$ cat src/rtl/cook_timer_pkg.sv
// cook_timer_pkg
//   Shared types and constants for the microwave cook timer.
//   - cook_state_t : controller state encoding
//   - QS_*         : time loaded by the quick-start feature (0:30)
//   - BCD_*        : largest legal value of each digit position
package cook_timer_pkg;

    typedef enum logic [1:0] {
        IDLE  = 2'd0,
        RUN   = 2'd1,
        PAUSE = 2'd2,
        DONE  = 2'd3
    } cook_state_t;

    localparam logic [3:0] QS_MIN    = 4'd0;
    localparam logic [3:0] QS_SEC_T  = 4'd3;
    localparam logic [3:0] QS_SEC_ON = 4'd0;

    localparam logic [3:0] BCD_MAX_DIGIT = 4'd9;  // minutes / units of seconds
    localparam logic [3:0] BCD_MAX_TENS  = 4'd5;  // tens of seconds

endpackage

$ cat src/rtl/bcd_time_reg.sv
// bcd_time_reg
//   Three-digit M:SS BCD time register.
//   Operations, in priority order: clear, parallel load, shift-in of one
//   digit from the right, decrement by one second with BCD borrow.
//   Ports:
//     clk, rst                      clock, synchronous active-high reset
//     clr                           clear all digits to 0:00
//     load, load_min/sec_t/sec_on   parallel load of all three digits
//     shift, shift_digit            min<-sec_t, sec_t<-sec_on, sec_on<-digit
//     dec                           count down one second (no-op at 0:00)
//     min, sec_t, sec_on            current digits
//     zero                          time is 0:00
//     is_one                        time is 0:01 (next decrement reaches zero)
module bcd_time_reg
    import cook_timer_pkg::*;
(
    input  logic       clk,
    input  logic       rst,
    input  logic       clr,
    input  logic       load,
    input  logic [3:0] load_min,
    input  logic [3:0] load_sec_t,
    input  logic [3:0] load_sec_on,
    input  logic       shift,
    input  logic [3:0] shift_digit,
    input  logic       dec,
    output logic [3:0] min,
    output logic [3:0] sec_t,
    output logic [3:0] sec_on,
    output logic       zero,
    output logic       is_one
);

    always_ff @(posedge clk) begin
        if (rst || clr) begin
            min    <= 4'd0;
            sec_t  <= 4'd0;
            sec_on <= 4'd0;
        end else if (load) begin
            min    <= load_min;
            sec_t  <= load_sec_t;
            sec_on <= load_sec_on;
        end else if (shift) begin
            min    <= sec_t;
            sec_t  <= sec_on;
            sec_on <= shift_digit;
        end else if (dec && !zero) begin
            // Borrow ripples units -> tens -> minutes; guarded by !zero so
            // minutes can never wrap below 0.
            if (sec_on != 4'd0) begin
                sec_on <= sec_on - 4'd1;
            end else begin
                sec_on <= BCD_MAX_DIGIT;
                if (sec_t != 4'd0) begin
                    sec_t <= sec_t - 4'd1;
                end else begin
                    sec_t <= BCD_MAX_TENS;
                    min   <= min - 4'd1;
                end
            end
        end
    end

    assign zero   = (min == 4'd0) && (sec_t == 4'd0) && (sec_on == 4'd0);
    assign is_one = (min == 4'd0) && (sec_t == 4'd0) && (sec_on == 4'd1);

endmodule

$ cat src/rtl/cook_timer_ctrl.sv
// cook_timer_ctrl
//   Microwave cook timer sequencer: keypad entry into an M:SS BCD register,
//   1 Hz countdown from a TICK_DIV-cycle prescaler, door interlock on the
//   magnetron enable and a sticky completion flag.
//   Build option: define COOK_QUICK_START_EN so that start at 0:00 loads
//   0:30 and begins cooking; otherwise start at 0:00 is ignored.
//   Ports:
//     clk, rst                  clock, synchronous active-high reset
//     key_valid, key_digit      keypad strobe and BCD digit (10-15 ignored)
//     start, stop_clear         one-cycle command strobes
//     door_closed               interlock level, 1 = closed
//     min, sec_t, sec_on        displayed time digits
//     mag_on                    magnetron enable
//     done                      cooking finished, held until cleared
//     busy                      state is RUN or PAUSE
module cook_timer_ctrl
    import cook_timer_pkg::*;
#(
    parameter int TICK_DIV = 100
) (
    input  logic       clk,
    input  logic       rst,
    input  logic       key_valid,
    input  logic [3:0] key_digit,
    input  logic       start,
    input  logic       stop_clear,
    input  logic       door_closed,
    output logic [3:0] min,
    output logic [3:0] sec_t,
    output logic [3:0] sec_on,
    output logic       mag_on,
    output logic       done,
    output logic       busy
);

    localparam int PW = (TICK_DIV > 1) ? $clog2(TICK_DIV) : 1;
    localparam logic [PW-1:0] PRESC_LAST = PW'(TICK_DIV - 1);

    cook_state_t   state, state_n;
    logic [PW-1:0] presc, presc_n;

    logic t_clr, t_load, t_shift, t_dec;
    logic t_zero, t_is_one;
    logic key_ok;

    bcd_time_reg u_time (
        .clk         (clk),
        .rst         (rst),
        .clr         (t_clr),
        .load        (t_load),
        .load_min    (QS_MIN),
        .load_sec_t  (QS_SEC_T),
        .load_sec_on (QS_SEC_ON),
        .shift       (t_shift),
        .shift_digit (key_digit),
        .dec         (t_dec),
        .min         (min),
        .sec_t       (sec_t),
        .sec_on      (sec_on),
        .zero        (t_zero),
        .is_one      (t_is_one)
    );

    // A key is taken only if it is a digit, entry is not yet full, and the
    // digit moving into the tens-of-seconds slot would still be 0-5.
    assign key_ok = (key_digit <= BCD_MAX_DIGIT) && (min == 4'd0) &&
                    (sec_on <= BCD_MAX_TENS);

    always_ff @(posedge clk) begin
        if (rst) begin
            state <= IDLE;
            presc <= '0;
        end else begin
            state <= state_n;
            presc <= presc_n;
        end
    end

    // Branch order inside each state encodes the input priority:
    // stop_clear, then door open, then start, then keys.
    always_comb begin
        state_n = state;
        presc_n = presc;
        t_clr   = 1'b0;
        t_load  = 1'b0;
        t_shift = 1'b0;
        t_dec   = 1'b0;
        unique case (state)
            IDLE: begin
                if (stop_clear) begin
                    t_clr = 1'b1;
                end else if (start) begin
                    if (door_closed) begin
                        if (!t_zero) begin
                            state_n = RUN;
                            presc_n = '0;
                        end else begin
`ifdef COOK_QUICK_START_EN
                            t_load  = 1'b1;
                            state_n = RUN;
                            presc_n = '0;
`endif
                        end
                    end
                end else if (key_valid && key_ok) begin
                    t_shift = 1'b1;
                end
            end
            RUN: begin
                // Pause leaves presc untouched so a resume continues the
                // partially counted second; a tick landing here is dropped.
                if (stop_clear || !door_closed) begin
                    state_n = PAUSE;
                end else if (presc == PRESC_LAST) begin
                    presc_n = '0;
                    t_dec   = 1'b1;
                    if (t_is_one) state_n = DONE;
                end else begin
                    presc_n = presc + PW'(1);
                end
            end
            PAUSE: begin
                if (stop_clear) begin
                    state_n = IDLE;
                    t_clr   = 1'b1;
                    presc_n = '0;
                end else if (start && door_closed) begin
                    state_n = RUN;
                end
            end
            DONE: begin
                if (stop_clear || !door_closed) begin
                    state_n = IDLE;
                    t_clr   = 1'b1;
                    presc_n = '0;
                end
            end
            default: state_n = IDLE;
        endcase
    end

    // Combinational from the registered state so the interlock acts in the
    // same cycle the door opens.
    assign mag_on = (state == RUN) && door_closed;
    assign done   = (state == DONE);
    assign busy   = (state == RUN) || (state == PAUSE);

endmodule

$ cat config.mk
export PLATFORM = asap7
export DESIGN_NAME = cook_timer_ctrl
export DESIGN_NICKNAME = d
export VERILOG_FILES = /design/src/rtl/cook_timer_pkg.sv /design/src/rtl/bcd_time_reg.sv /design/src/rtl/cook_timer_ctrl.sv
export SDC_FILE = /design/constraint.sdc
export NUM_CORES = 1
export LEC_CHECK = 0
export BUFFER_PORTS_ARGS = -buffer_cell BUFx2_ASAP7_75t_R
export CORE_MARGIN = 1.2
export CORE_UTILIZATION = 50
export CORNER = BC
export CTS_CLUSTER_SIZE = 10
export DETAILED_ROUTE_END_ITERATION = 16
export PLACE_DENSITY_LB_ADDON = 0.08
export SETUP_SLACK_MARGIN = 20.0
export SYNTH_ARGS = -nofsm -noshare
export SYNTH_HDL_FRONTEND = slang
export SYNTH_HIERARCHICAL = 1
export SYNTH_MINIMUM_KEEP_SIZE = 0
export SYNTH_SLANG_ARGS = --single-unit
export TNS_END_PERCENT = 100
$ cat constraint.sdc
# times in ps, capacitances in fF
create_clock -name clk -period 285 [get_ports clk]
set_input_delay 57 -clock clk [delete_from_list [all_inputs] [get_ports clk]]
set_output_delay 57 -clock clk [all_outputs]
set_load 3 [all_outputs]
* Yosys cells after proc, flatten, opt, wreduce, memory -nomap -nowiden
Cells that the tools add are included.
Cells by class: add/subtract/negate cells 4, multiply operators 0, divide/modulo/power cells 0, magnitude comparators 2, eq/ne operators 17, shift operators 0, multiplexer cells 41, bitwise operators 0, reduce and logical (&&, ||, !) cells 26
Operator list (number):
- $mux 7 | 8
- $mux 4 | 11
- $pmux 7 s4 | 1
- $mux 2 | 10
- $ne 2x2->1 const B | 8
- $logic_not 4->1 | 3
- $sub 4x1->4 const B | 3
- $logic_and 1x1->1 | 9
- $mux 1 | 9
- $ne 3x3->1 const B | 3
- $pmux 2 s4 | 1
- $reduce_and 8->1 | 1
- $reduce_bool 4->1 | 2
- $add 7x1->7 const B | 1
- $eq 7x7->1 const B | 1
- $reduce_and 7->1 | 1
- $eq 2x2->1 const B | 2
- $eq 4x1->1 const B | 1
- $le 4x3->1 const B | 1
- $le 4x4->1 const B | 1
- $logic_or 1x1->1 | 3
- $reduce_and 3->1 | 1
- $eq 2x1->1 const B | 1
- $logic_not 1->1 | 2
- other kinds (6) | 6
Storage, ports and cells: bits in registers 21, latch bits 0, memory bits (writable) 0, memory bits (read-only) 0, input port bits 10, output and inout bits 15, word-level logic and storage cells 95, memories kept 0

* Depth between registers and ports, before layout
Gate-level depths: netlist (run 1).
depth in word-level cells 10, depth in mapped cells 11, gate-level depth less buffers 9

* Hierarchy
The synthesis (run 1) kept the hierarchy.
By module, submodules not included:
- bcd_time_reg | instances 1, cells an instance 133, area each 14.828 um^2, sequential area each 3.499 um^2
- cook_timer_ctrl | instances 1, cells an instance 91, area each 10.454 um^2, sequential area each 2.624 um^2

* Least setup slack after synthesis (run 1)
Ideal clock, no wire load.
kind register to register, start point register u_time.sec_on[3], end point register u_time.sec_on[1], setup time 15.0 ps, arrival 250.2 ps, required time 270.0 ps, setup slack 19.7 ps, stages on the path, launching flop included 11, path buffers 1, period minus slack after synthesis 265.3 ps, cell sequence DFFHQNx1 > INVx1 > OR5x1 > OR5x1 > INVx1 > INVx1 > BUFx2 > OA211x2 > AOI211x1 > AO21x1 > OA21x2
Between the ends: longest elaborated chain between the ends 8, elaborated cells on any way between the ends 16, those cells by class 1 x order compare; 7 x mux; 8 x reduce/logical
Ends and longest elaborated chain:
- from (decl) | RTL line bcd_time_reg.sv:29 | output logic [3:0] sec_on,
- from (signal assigned) | RTL line bcd_time_reg.sv:42 | sec_on <= load_sec_on;
- from (signal assigned) | RTL line bcd_time_reg.sv:46 | sec_on <= shift_digit;
- from (signal assigned) | RTL line bcd_time_reg.sv:51 | sec_on <= sec_on - 4'd1;
- $le 4x3->1 (*) | RTL line cook_timer_ctrl.sv:67 | (sec_on <= BCD_MAX_TENS);
- $logic_and 1x1->1 (*) | RTL line cook_timer_ctrl.sv:66 | assign key_ok = (key_digit <= BCD_MAX_DIGIT) && (min == 4'd0) &&
- $logic_and 1x1->1 (*) | RTL line cook_timer_ctrl.sv:105 | end else if (key_valid && key_ok) begin
- $mux 1 (*) | RTL line cook_timer_ctrl.sv:105
- $mux 1 (*) | RTL line cook_timer_ctrl.sv:92 | end else if (start) begin
- $mux 1 (*) | RTL line cook_timer_ctrl.sv:90 | if (stop_clear) begin
- $mux 1 (*) | RTL line cook_timer_ctrl.sv:88 | unique case (state)
- net t_shift | RTL line cook_timer_ctrl.sv:42 | logic t_clr, t_load, t_shift, t_dec;
- $mux 4 or $reduce_bool 2->1 (tied branches)
Mark *: on every way through the listed nets, which the timed path passes. The rest lies on a longest branch. The select of a mux whose other input is x is not followed. A chain may end at the register's enable or synchronous reset.

* Worst setup path in the final report (run 1)
start point register u_time.min[1], end point register u_time.sec_t[3]
Between the ends: longest elaborated chain between the ends 10, elaborated cells on any way between the ends 16, those cells by class 1 x eq/ne; 5 x mux; 10 x reduce/logical
Ends and longest elaborated chain:
- from (decl) | RTL line bcd_time_reg.sv:27 | output logic [3:0] min,
- from (signal assigned) | RTL line bcd_time_reg.sv:40 | min <= load_min;
- from (signal assigned) | RTL line bcd_time_reg.sv:44 | min <= sec_t;
- from (signal assigned) | RTL line bcd_time_reg.sv:58 | min <= min - 4'd1;
- $logic_not 4->1 (*) | RTL line cook_timer_ctrl.sv:66
- $logic_and 1x1->1 (*) (2 in a row) | RTL line cook_timer_ctrl.sv:66
- $logic_and 1x1->1 (*) | RTL line cook_timer_ctrl.sv:105
- $mux 1 (*) | RTL line cook_timer_ctrl.sv:105
- $mux 1 (*) | RTL line cook_timer_ctrl.sv:92
- $mux 1 (*) | RTL line cook_timer_ctrl.sv:90
- $mux 1 (*) | RTL line cook_timer_ctrl.sv:88
- net t_shift | RTL line cook_timer_ctrl.sv:42
- $ne 2x2->1 (no line) or $reduce_bool 2->1 (tied branches)
- $reduce_and 2->1 (no line)
- to (signal assigned) | RTL line bcd_time_reg.sv:41 | sec_t <= load_sec_t;
- to (signal assigned) | RTL line bcd_time_reg.sv:45 | sec_t <= sec_on;
- to (signal assigned) | RTL line bcd_time_reg.sv:55 | sec_t <= sec_t - 4'd1;
- to (decl) | RTL line bcd_time_reg.sv:28 | output logic [3:0] sec_t,
Mark *: on every way through the listed nets, which the timed path passes. The rest lies on a longest branch.

==> flow_summary.toml, run 1 <==
[power]
seqPwrFrac = 0.421
clkPwrFrac = 0.181
p_per_area_nw_per_um2 = 10400
switching_share = 0.333
internal_power_uw = 199
leakagePower_uw = 0.0179
irDropWorstVdd_mv = 2.76
p_switching_uw = 99.3
p_comb_frac = 0.398

[floorplanning]
start_util = 0.534
die_x_um = 9.51
die-height_um = 9.51
placementRows = 25
io-pin-count = 25
dieArea_sq_um = 90.4
core_sq_um = 47.4

[drt]
wl_m3_um = 213
vias = 2040
wl_per_cell_um = 1.64
dr.pass1.iters = 3
wirelength_um = 504
drc_errors = 0
routed_via_density = 6.62
dr_wl_m4_um = 49
m2Wirelength_um = 232
antenna_left = 0
initialDrtViolationCount = 36

[final_layout]
fin_area_sq_um = 28.8
final_cell_mix = "30 x INVx1, 28 x BUFx2, 21 x OA21x2"
diodes = 0
fillers = 272
layout.nets = 269
layout-drive-gt1-share = 0.415
final_common_cell = "INVx1"
area_growth_pct = 13.7

[global_route]
grt_use_total = 0.0685
grt_pass1_vias = 1770
grt_max_degree = 17
overflow = 0
grt_first_pass_wirelength_um = 799

[place]
gp_congestion = 0.538
numPortBuffers = 24
hpwl_um = 387
place_area_sq_um = 28.4

[worst_setup_path]
crit_path_cell_trace = "INVx1 -> OR5x1 -> OR5x1 -> INVx1 -> BUFx3 -> NOR2x1 -> OA21x2 -> AO221x1 -> AOI211x1"
slowest_stage = "DFFHQNx2"
arrival_ps = 283
path_depth = 9
path_class = "reg -> reg"
path_buf_inv = 3
crit_fanout = 13
crit_required_ps = 312
max_stage_delay_ps = 54
crit_family = "simple AND/OR/NAND/NOR gates"
cp-end-kind = "flop"
crit_path_start_kind = "flop"
r2r_cells = 9

[timing]
hold_viol_final = 0
relSlewSlack = 0.781
setup_viol = 0
report.final.slew_viol_count = 0
fmaxAchievable_mhz = 3910
rsz0062_at_grt = "no"
worst_slew_pin_slew_ps = 70.1
min_period_ps = 256
clock_skew_ps = 3.25
setup-tns-final_ps = 0
period_share = 0.898

[clock_tree]
h-tree-depth = 1
clockBufferDepth = 2
numClockSinks = 21
clk_latency_ps = 35
cts_tree = "built"
hold_buffers = 0
postCtsSetupRepairBufs = 0
clkTransAtPathRegs_ps = 28
cts_inserted_buffers = 3
cts_root_buf = "BUFx2"

[worst_hold_path]
hold_class = "in -> reg"
holdPathStages = 2

[synthesis]
ys_top_cells_by_area = "DFFHQNx1 24%, OA21x2 8.5%, AO21x1 6.2%, AND2x2 5.9%, INVx1 5.4%"
syn_area_sq_um = 25.3
synthDistinctLibCells = 37
avgSynthCellArea_sq_um = 0.113
ys_seq_elements = 21
syn_inst = 224
yosysWarnings = 33
yosysTopAreaCell = "DFFHQNx1"
netlist.area_leader.share = 0.242
ys_seq_area_frac = 0.242

[job]
cap_violations = 0

[status]
status = "complete, no violations"
==> worst reg2reg max path, stage delays in order (launching register included) <==
cell      delay (ps)
DFFHQNx2          54
INVx1             13
OR5x1             30
OR5x1             33
INVx1              9
BUFx3             22
NOR2x1            24
OA21x2            25
AO221x1           26
AOI211x1          10
==> Yosys cell counts, drive strengths merged <==
| library cell | instances |
|---|---|
| AND2 | 17 |
| AND3 | 11 |
| AND4 | 4 |
| AND5 | 2 |
| AO21 | 18 |
| AO221 | 1 |
| AO32 | 10 |
| AO33 | 2 |
| AOI21 | 1 |
| AOI211 | 4 |
| AOI221 | 1 |
| BUF | 11 |
| DFFHQN | 21 |
| INV | 34 |
| NAND2 | 9 |
| NAND3 | 1 |
| NOR2 | 15 |
| OA21 | 21 |
| OA211 | 11 |
| OAI21 | 3 |
| OR2 | 5 |
| OR3 | 8 |
| OR4 | 3 |
| OR5 | 3 |
| TIEHI | 1 |
| TIELO | 1 |
| XNOR2 | 5 |
| XOR2 | 1 |
==> sequential cells by signal (all words and copies together), names as in the netlist <==
register,count
u_time/sec_t,4
state,2
presc,7
u_time/sec_on,4
u_time/min,4
==> power groups by stage <==
stage / clock [uW] / sequential [uW] / combinational (uW)
after global placement: 0 / 130 / 118
final: 54.1 / 126 / 119
after detailed placement: 0 / 130 / 118
after CTS: 55.3 / 125 / 118
after global routing: 58.0 / 126 / 123
after floorplan: 0 / 129 / 102
==> final timing paths <==
check / slack (ps) / start / endpoint
setup / recovery: 29 / u_time/min[1]$_SDFFE_PP0P_ / u_time/sec_t[3]$_SDFFE_PP0P_
hold / removal: 39 / rst / u_time/sec_t[3]$_SDFFE_PP0P_
setup reg to reg: 29 / u_time/min[1]$_SDFFE_PP0P_ / u_time/sec_t[3]$_SDFFE_PP0P_
hold reg to reg: 53 / presc[4]$_SDFFE_PP0P_ / presc[4]$_SDFFE_PP0P_
==> cell families (layout without fill, tap and decap cells) <==
group | count (synthesis) | in the layout | share of synthesized area
and+or+nand+nor | 78 | 78 | 0.298
xor gates and xnor gates | 6 | 6 | 0.0381
buffers and inverters | 45 | 68 | 0.103
other | 2 | 13 | 0.00346
AOI/OAI and AO/OA | 72 | 72 | 0.315
DFF | 21 | 21 | 0.242
==> through the flow <==
stage / power, uW / worst slack [ps] / util / instances / hold WS (ps)
6_report: 298 / 29.0 / 0.607 / 308 / 39.1
5_1_grt: 308 / 23.3 / 0.607 / 308 / 38.5
4_1_cts: 299 / 27.3 / 0.606 / 308 / 38.3
3_3_place_gp: 248 / 4.84 / 0.600 / 304 / 50.9
2_1_floorplan: 232 / 23.7 / - / 235 / 48.1
3_5_place_dp: 248 / 2.98 / 0.600 / 304 / 51.3
==> area by class of cell <==
cell class              instances  area [sq um]  share of cell area
flip-flops and latches         21          6.14               0.213
tie cells                      13         0.569              0.0198
inverters                      34          1.55              0.0538
clock buffers                   4         0.292              0.0101
repair buffers                 30          2.27              0.0791
well taps                      50          1.46              0.0507
multi-input cells             156          16.5               0.573
==> layer usage <==
metal / part of all wire / global-route usage
M6: 0 / 0
M4: 0.097 / 0.0237
M7: 0 / 0
M2: 0.46 / 0.176
M5: 0.016 / 0.0119
M3: 0.42 / 0.122
==> repair_timing <==
item | in CTS | in global routing
resized for setup | 0 | 1
endpoints found under the setup margin | 0 | 3
hold endpoints to repair | 0 | 0
(Power assumes the default switching activity.)
==> inputs of run 2 (changes only) <==
--- a/config.mk
+++ b/config.mk
@@ -6,7 +6,6 @@
 export NUM_CORES = 1
 export LEC_CHECK = 0
 export BUFFER_PORTS_ARGS = -buffer_cell BUFx2_ASAP7_75t_R
-export CORE_MARGIN = 1.2
 export CORE_UTILIZATION = 50
 export CORNER = BC
 export CTS_CLUSTER_SIZE = 10
==> run 2 against run 1 <==
Effect of this change: via count is 0.49% higher; non-clock buffer count is 4 higher; total power grew 1.1%; worst setup slack improved by 11 ps; global-route usage rose by 0.86 points; first-iteration DRC count up 25%; utilization fell by 2.0 points; largest cell class unchanged.
==> flow_summary.toml, run 2 (synthesized netlist as in run 1, its figures left out) <==
[status]
status = "complete, no violations"

[timing]
setup_viol = 0
clock_skew_ps = 3.85
period_share = 0.860
relSlewSlack = 0.808
fmaxAchievable_mhz = 4080
report.final.slew_viol_count = 0
rsz0062_at_grt = "no"
worst_slew_pin_slew_ps = 61.4
min_period_ps = 245
hold_viol_final = 0

[clock_tree]
h-tree-depth = 1
numClockSinks = 21
cts_tree = "built"
cts_root_buf = "BUFx2"
postCtsSetupRepairBufs = 0
hold_buffers = 0
clkTransAtPathRegs_ps = 30
clk_latency_ps = 36
clockBufferDepth = 2
cts_resized = 0
cts_inserted_buffers = 3

[drt]
routed_via_density = 6.53
dr.pass1.iters = 3
wl_per_cell_um = 1.59
vias = 2050
drc_errors = 0
antenna_left = 0
wirelength_um = 500
initialDrtViolationCount = 45

[worst_setup_path]
r2r_slack_ps = 40
r2r_cells = 10
crit_fanout = 6
crit_family = "simple AND/OR/NAND/NOR gates"
cp-end-kind = "flop"
cp_common_cell = "INVx1"
crit_path_cell_trace = "INVx1 -> OR4x1 -> OR5x1 -> INVx1 -> BUFx3 -> AND2x2 -> AO21x1 -> OR2x2 -> OA211x2 -> OA21x2"
critPathLaunch = "u_time/min[2]$_SDFFE_PP0P_"
arrival_ps = 276
path_buf_inv = 3
reg2reg_to = "u_time/sec_on[0]$_SDFFE_PP0P_"
max_stage_delay_ps = 54
path_class = "reg -> reg"
crit_path_start_kind = "flop"
crit_required_ps = 316
r2r_start = "u_time/min[2]$_SDFFE_PP0P_"
slowest_stage = "DFFHQNx1"

[final_layout]
final_cell_mix = "29 x INVx1, 28 x BUFx2, 21 x OA21x2, 21 x DFFHQNx1, 18 x AO21x1"
largest_reg_flops = 7
layout-drive-gt1-share = 0.424
diodes = 0
top_register = "presc"
seq_area_sq_um = 6.12
final_common_cell = "INVx1"
fillers = 289
area_growth_pct = 15.3
multiInputGateArea_sq_um = 16.5
fin_area_sq_um = 29.2
layout.nets = 273

[global_route]
grt_pass1_vias = 1785
grt_first_pass_wirelength_um = 806
overflow = 0
grt_use_total = 0.0771
grt_max_degree = 17

[power]
p_per_area_nw_per_um2 = 10300
irDropWorstVdd_mv = 2.12
leakagePower_uw = 0.0183
power_uw = 302

[worst_hold_path]
holdPathStages = 2
hold_class = "in -> reg"
hold_end = "u_time/sec_t[3]$_SDFFE_PP0P_"
holdCritStartpoint = "rst"

[place]
hpwl_um = 386
numPortBuffers = 24
place_area_sq_um = 28.9
gp_congestion = 0.542

[floorplanning]
die_x_um = 9.11
core_sq_um = 49.7
die-height_um = 9.11
start_util = 0.509
placementRows = 26
dieArea_sq_um = 83.0
io-pin-count = 25

[job]
cap_violations = 0
==> run 2: cell count changes in the layout (fill, tap and decap cells not counted), sizes merged <==
cell  previous run  this run
BUF             34        38
==> run 2: worst max path at each step <==
stage	to	depth (start not counted)	slack [ps]
floorplan	u_time/sec_on[1]$_SDFFE_PP0P_	10	24
global placement	u_time/sec_t[0]$_SDFFE_PP0P_	10	-0.5
detailed placement	u_time/sec_t[0]$_SDFFE_PP0P_	10	-4
CTS	u_time/sec_on[2]$_SDFFE_PP0P_	9	28
global route	u_time/sec_on[1]$_SDFFE_PP0P_	9	32
finish	u_time/sec_on[0]$_SDFFE_PP0P_	10	40
==> run 2: cell type report <==
cell class,instances,area share
Multi-Input combinational cell,156,0.565
Sequential cell,21,0.210
Timing Repair Buffer,34,0.0900
Inverter,34,0.0535
Tap cell,52,0.0520
Tie cell,13,0.0195
Clock buffer,4,0.0100
==> run 2: layer usage <==
layer	wire length [um]	global-route usage	vias up	share of wire
M1	-	-	853	-
M2	214	0.195	1069	0.43
M3	221	0.141	116	0.44
M4	54	0.0221	12	0.11
M5	10	0.0161	0	0.020
M6	0	0	0	0
M7	0	0	-	0
==> run 2: per-stage QoR <==
step                      instances  TNS [ps]  hold WS (ps)  worst slack, ps   util
after floorplan                 235         0          48.1             23.7      -
after global placement          310    -0.526          50.9           -0.475  0.581
after detailed placement        310     -15.2          50.6            -4.01  0.581
after CTS                       314         0          38.0             28.1  0.587
after global routing            314         0          39.6             31.7  0.587
final                           314         0          37.9             39.8  0.587
==> run 2: power by group <==
| group | switching [uW] | internal, uW | total [uW] | leakage (uW) |
|---|---|---|---|---|
| Clock | 37.4 | 18.9 | 56.3 | 0.000174 |
| Sequential | 6.02 | 119 | 125 | 0.00344 |
| Combinational | 58.2 | 62.7 | 121 | 0.0147 |
| Total | 102 | 200 | 302 | 0.0183 |
==> inputs of run 3 (changes only) <==
--- a/config.mk
+++ b/config.mk
@@ -6,10 +6,11 @@
 export NUM_CORES = 1
 export LEC_CHECK = 0
 export BUFFER_PORTS_ARGS = -buffer_cell BUFx2_ASAP7_75t_R
-export CORE_UTILIZATION = 50
+export CORE_UTILIZATION = 31
 export CORNER = BC
 export CTS_CLUSTER_SIZE = 10
 export DETAILED_ROUTE_END_ITERATION = 16
+export HOLD_SLACK_MARGIN = 10.0
 export PLACE_DENSITY_LB_ADDON = 0.08
 export SETUP_SLACK_MARGIN = 20.0
 export SYNTH_ARGS = -nofsm -noshare
==> run 3 against run 2 <==
Effect of this change: critical endpoint is now u_time/sec_t[3]$_SDFFE_PP0P_; wire length up 17%; highest routed layer unchanged; fmax is 4.5% lower; via count increased by 0.78%; first-iteration DRC count increased by 71%; worst hold slack improved by 1.6 ps; total power grew 0.45%; die area increased by 47%.
==> flow_summary.toml, run 3 (synthesized netlist as in run 1, its figures left out) <==
[clock_tree]
cts_root_buf = "BUFx2"
clkTransAtPathRegs_ps = 31
cts_resized = 0
hold_buffers = 0
postCtsSetupRepairBufs = 0
h-tree-depth = 1
clk_latency_ps = 37
numClockSinks = 21
cts_inserted_buffers = 3
clockBufferDepth = 2
cts_tree = "built"

[power]
leakagePower_uw = 0.0180
p_per_area_nw_per_um2 = 10300
irDropWorstVdd_mv = 1.94

[global_route]
grt_max_degree = 17
overflow = 0
grt_use_total = 0.0598
grt_first_pass_wirelength_um = 946
grt_pass1_vias = 1903

[place]
gp_congestion = 0.544
place_area_sq_um = 29.1
numPortBuffers = 24
hpwl_um = 452

[worst_setup_path]
r2r_start = "u_time/min[2]$_SDFFE_PP0P_"
crit_fanout = 13
cp_common_cell = "INVx1"
crit_path_start_kind = "flop"
arrival_ps = 284
crit_path_cell_trace = "INVx1 -> OR4x1 -> OR5x1 -> INVx1 -> BUFx3 -> NOR2x1 -> OA21x2 -> AO221x1 -> AOI211x1"
r2r_slack_ps = 28
reg2reg_to = "u_time/sec_t[3]$_SDFFE_PP0P_"
cp-end-kind = "flop"
crit_required_ps = 312
max_stage_delay_ps = 54
r2r_cells = 9
path_class = "reg -> reg"
slowest_stage = "DFFHQNx1"

[final_layout]
largest_reg_flops = 7
top_register = "presc"
diodes = 0
layout.nets = 271
area_growth_pct = 16.2
final_cell_mix = "30 x INVx1, 28 x BUFx2, 21 x OA21x2, 21 x DFFHQNx1, 18 x AO21x1"
fin_area_sq_um = 29.4
final_common_cell = "INVx1"
layout-drive-gt1-share = 0.415

[floorplanning]
dieArea_sq_um = 122
start_util = 0.317
io-pin-count = 25
die-height_um = 11.0
core_sq_um = 79.9
die_x_um = 11.0
placementRows = 33

[status]
status = "complete, no violations"

[drt]
vias = 2066
initialDrtViolationCount = 77
antenna_left = 0
routed_via_density = 6.34
wl_per_cell_um = 1.80
wirelength_um = 586
drc_errors = 0
dr.pass1.iters = 4

[timing]
hold_viol_final = 0
clock_skew_ps = 3.77
fmaxAchievable_mhz = 3900
period_share = 0.900
rsz0062_at_grt = "no"
worst_slew_pin_slew_ps = 63.0
setup_viol = 0
relSlewSlack = 0.803
report.final.slew_viol_count = 0
setup-tns-final_ps = 0
min_period_ps = 257

[worst_hold_path]
holdCritStartpoint = "rst"
hold_class = "in -> reg"
hold_end = "u_time/sec_t[3]$_SDFFE_PP0P_"
holdPathStages = 2

[job]
cap_violations = 0
[run 3: how the worst max path moves through the flow]
stage                               endpoint                        from  depth (start not counted)  slack [ps]
2_1_floorplan  u_time/sec_on[1]$_SDFFE_PP0P_                key_digit[2]                         10          24
3_3_place_gp   u_time/sec_on[1]$_SDFFE_PP0P_                key_digit[1]                         10           2
3_5_place_dp   u_time/sec_on[2]$_SDFFE_PP0P_                key_digit[1]                         10           2
4_1_cts        u_time/sec_on[1]$_SDFFE_PP0P_  u_time/min[2]$_SDFFE_PP0P_                          9          30
5_1_grt         u_time/sec_t[3]$_SDFFE_PP0P_  u_time/min[2]$_SDFFE_PP0P_                          9          20
6_report        u_time/sec_t[3]$_SDFFE_PP0P_  u_time/min[2]$_SDFFE_PP0P_                          9          28
[run 3: power breakdown]
group          switching [uW]  internal [uW]
logic                    58.2           62.0
registers                7.10            119
clock network            38.2           18.9
total                     104            199
[run 3: worst max-delay path: cells and delay by family, from the launching register on]
| family | cells | cell delay [ps] |
|---|---|---|
| AOI/OAI and AO/OA | 3 | 60 |
| buffers and inverters | 3 | 44 |
| DFF | 1 | 54 |
| and+or+nand+nor | 3 | 88 |
[run 3: final cells by class]
cell class              instances  area, sq um
repair buffers                 32         2.45
clock buffers                   4        0.292
tie cells                      13        0.569
flip-flops and latches         21         6.12
well taps                      66         1.92
inverters                      34         1.55
multi-input cells             156         16.5
fillers                       422         50.5
[run 3: metrics by stage]
step	total power (uW)	std cells	hold WS, ps	setup slack, ps	utilization
floorplan	232	235	48.1	23.7	-
global placement	251	322	51.0	2.32	0.364
detailed placement	250	322	50.8	1.75	0.364
CTS	305	326	38.8	29.9	0.368
global route	313	326	40.8	20.4	0.368
finish	303	326	39.6	28.4	0.368
[run 3: per-layer routing]
layer / routed length (um) / vias up / track usage
M2: 284 / 1108 / 0.159
M1: - / 849 / -
M3: 253 / 93 / 0.105
M5: 11 / 0 / 0.0147
M6: 0 / 0 / 0
M4: 37 / 16 / 0.0128
M7: 0 / - / 0
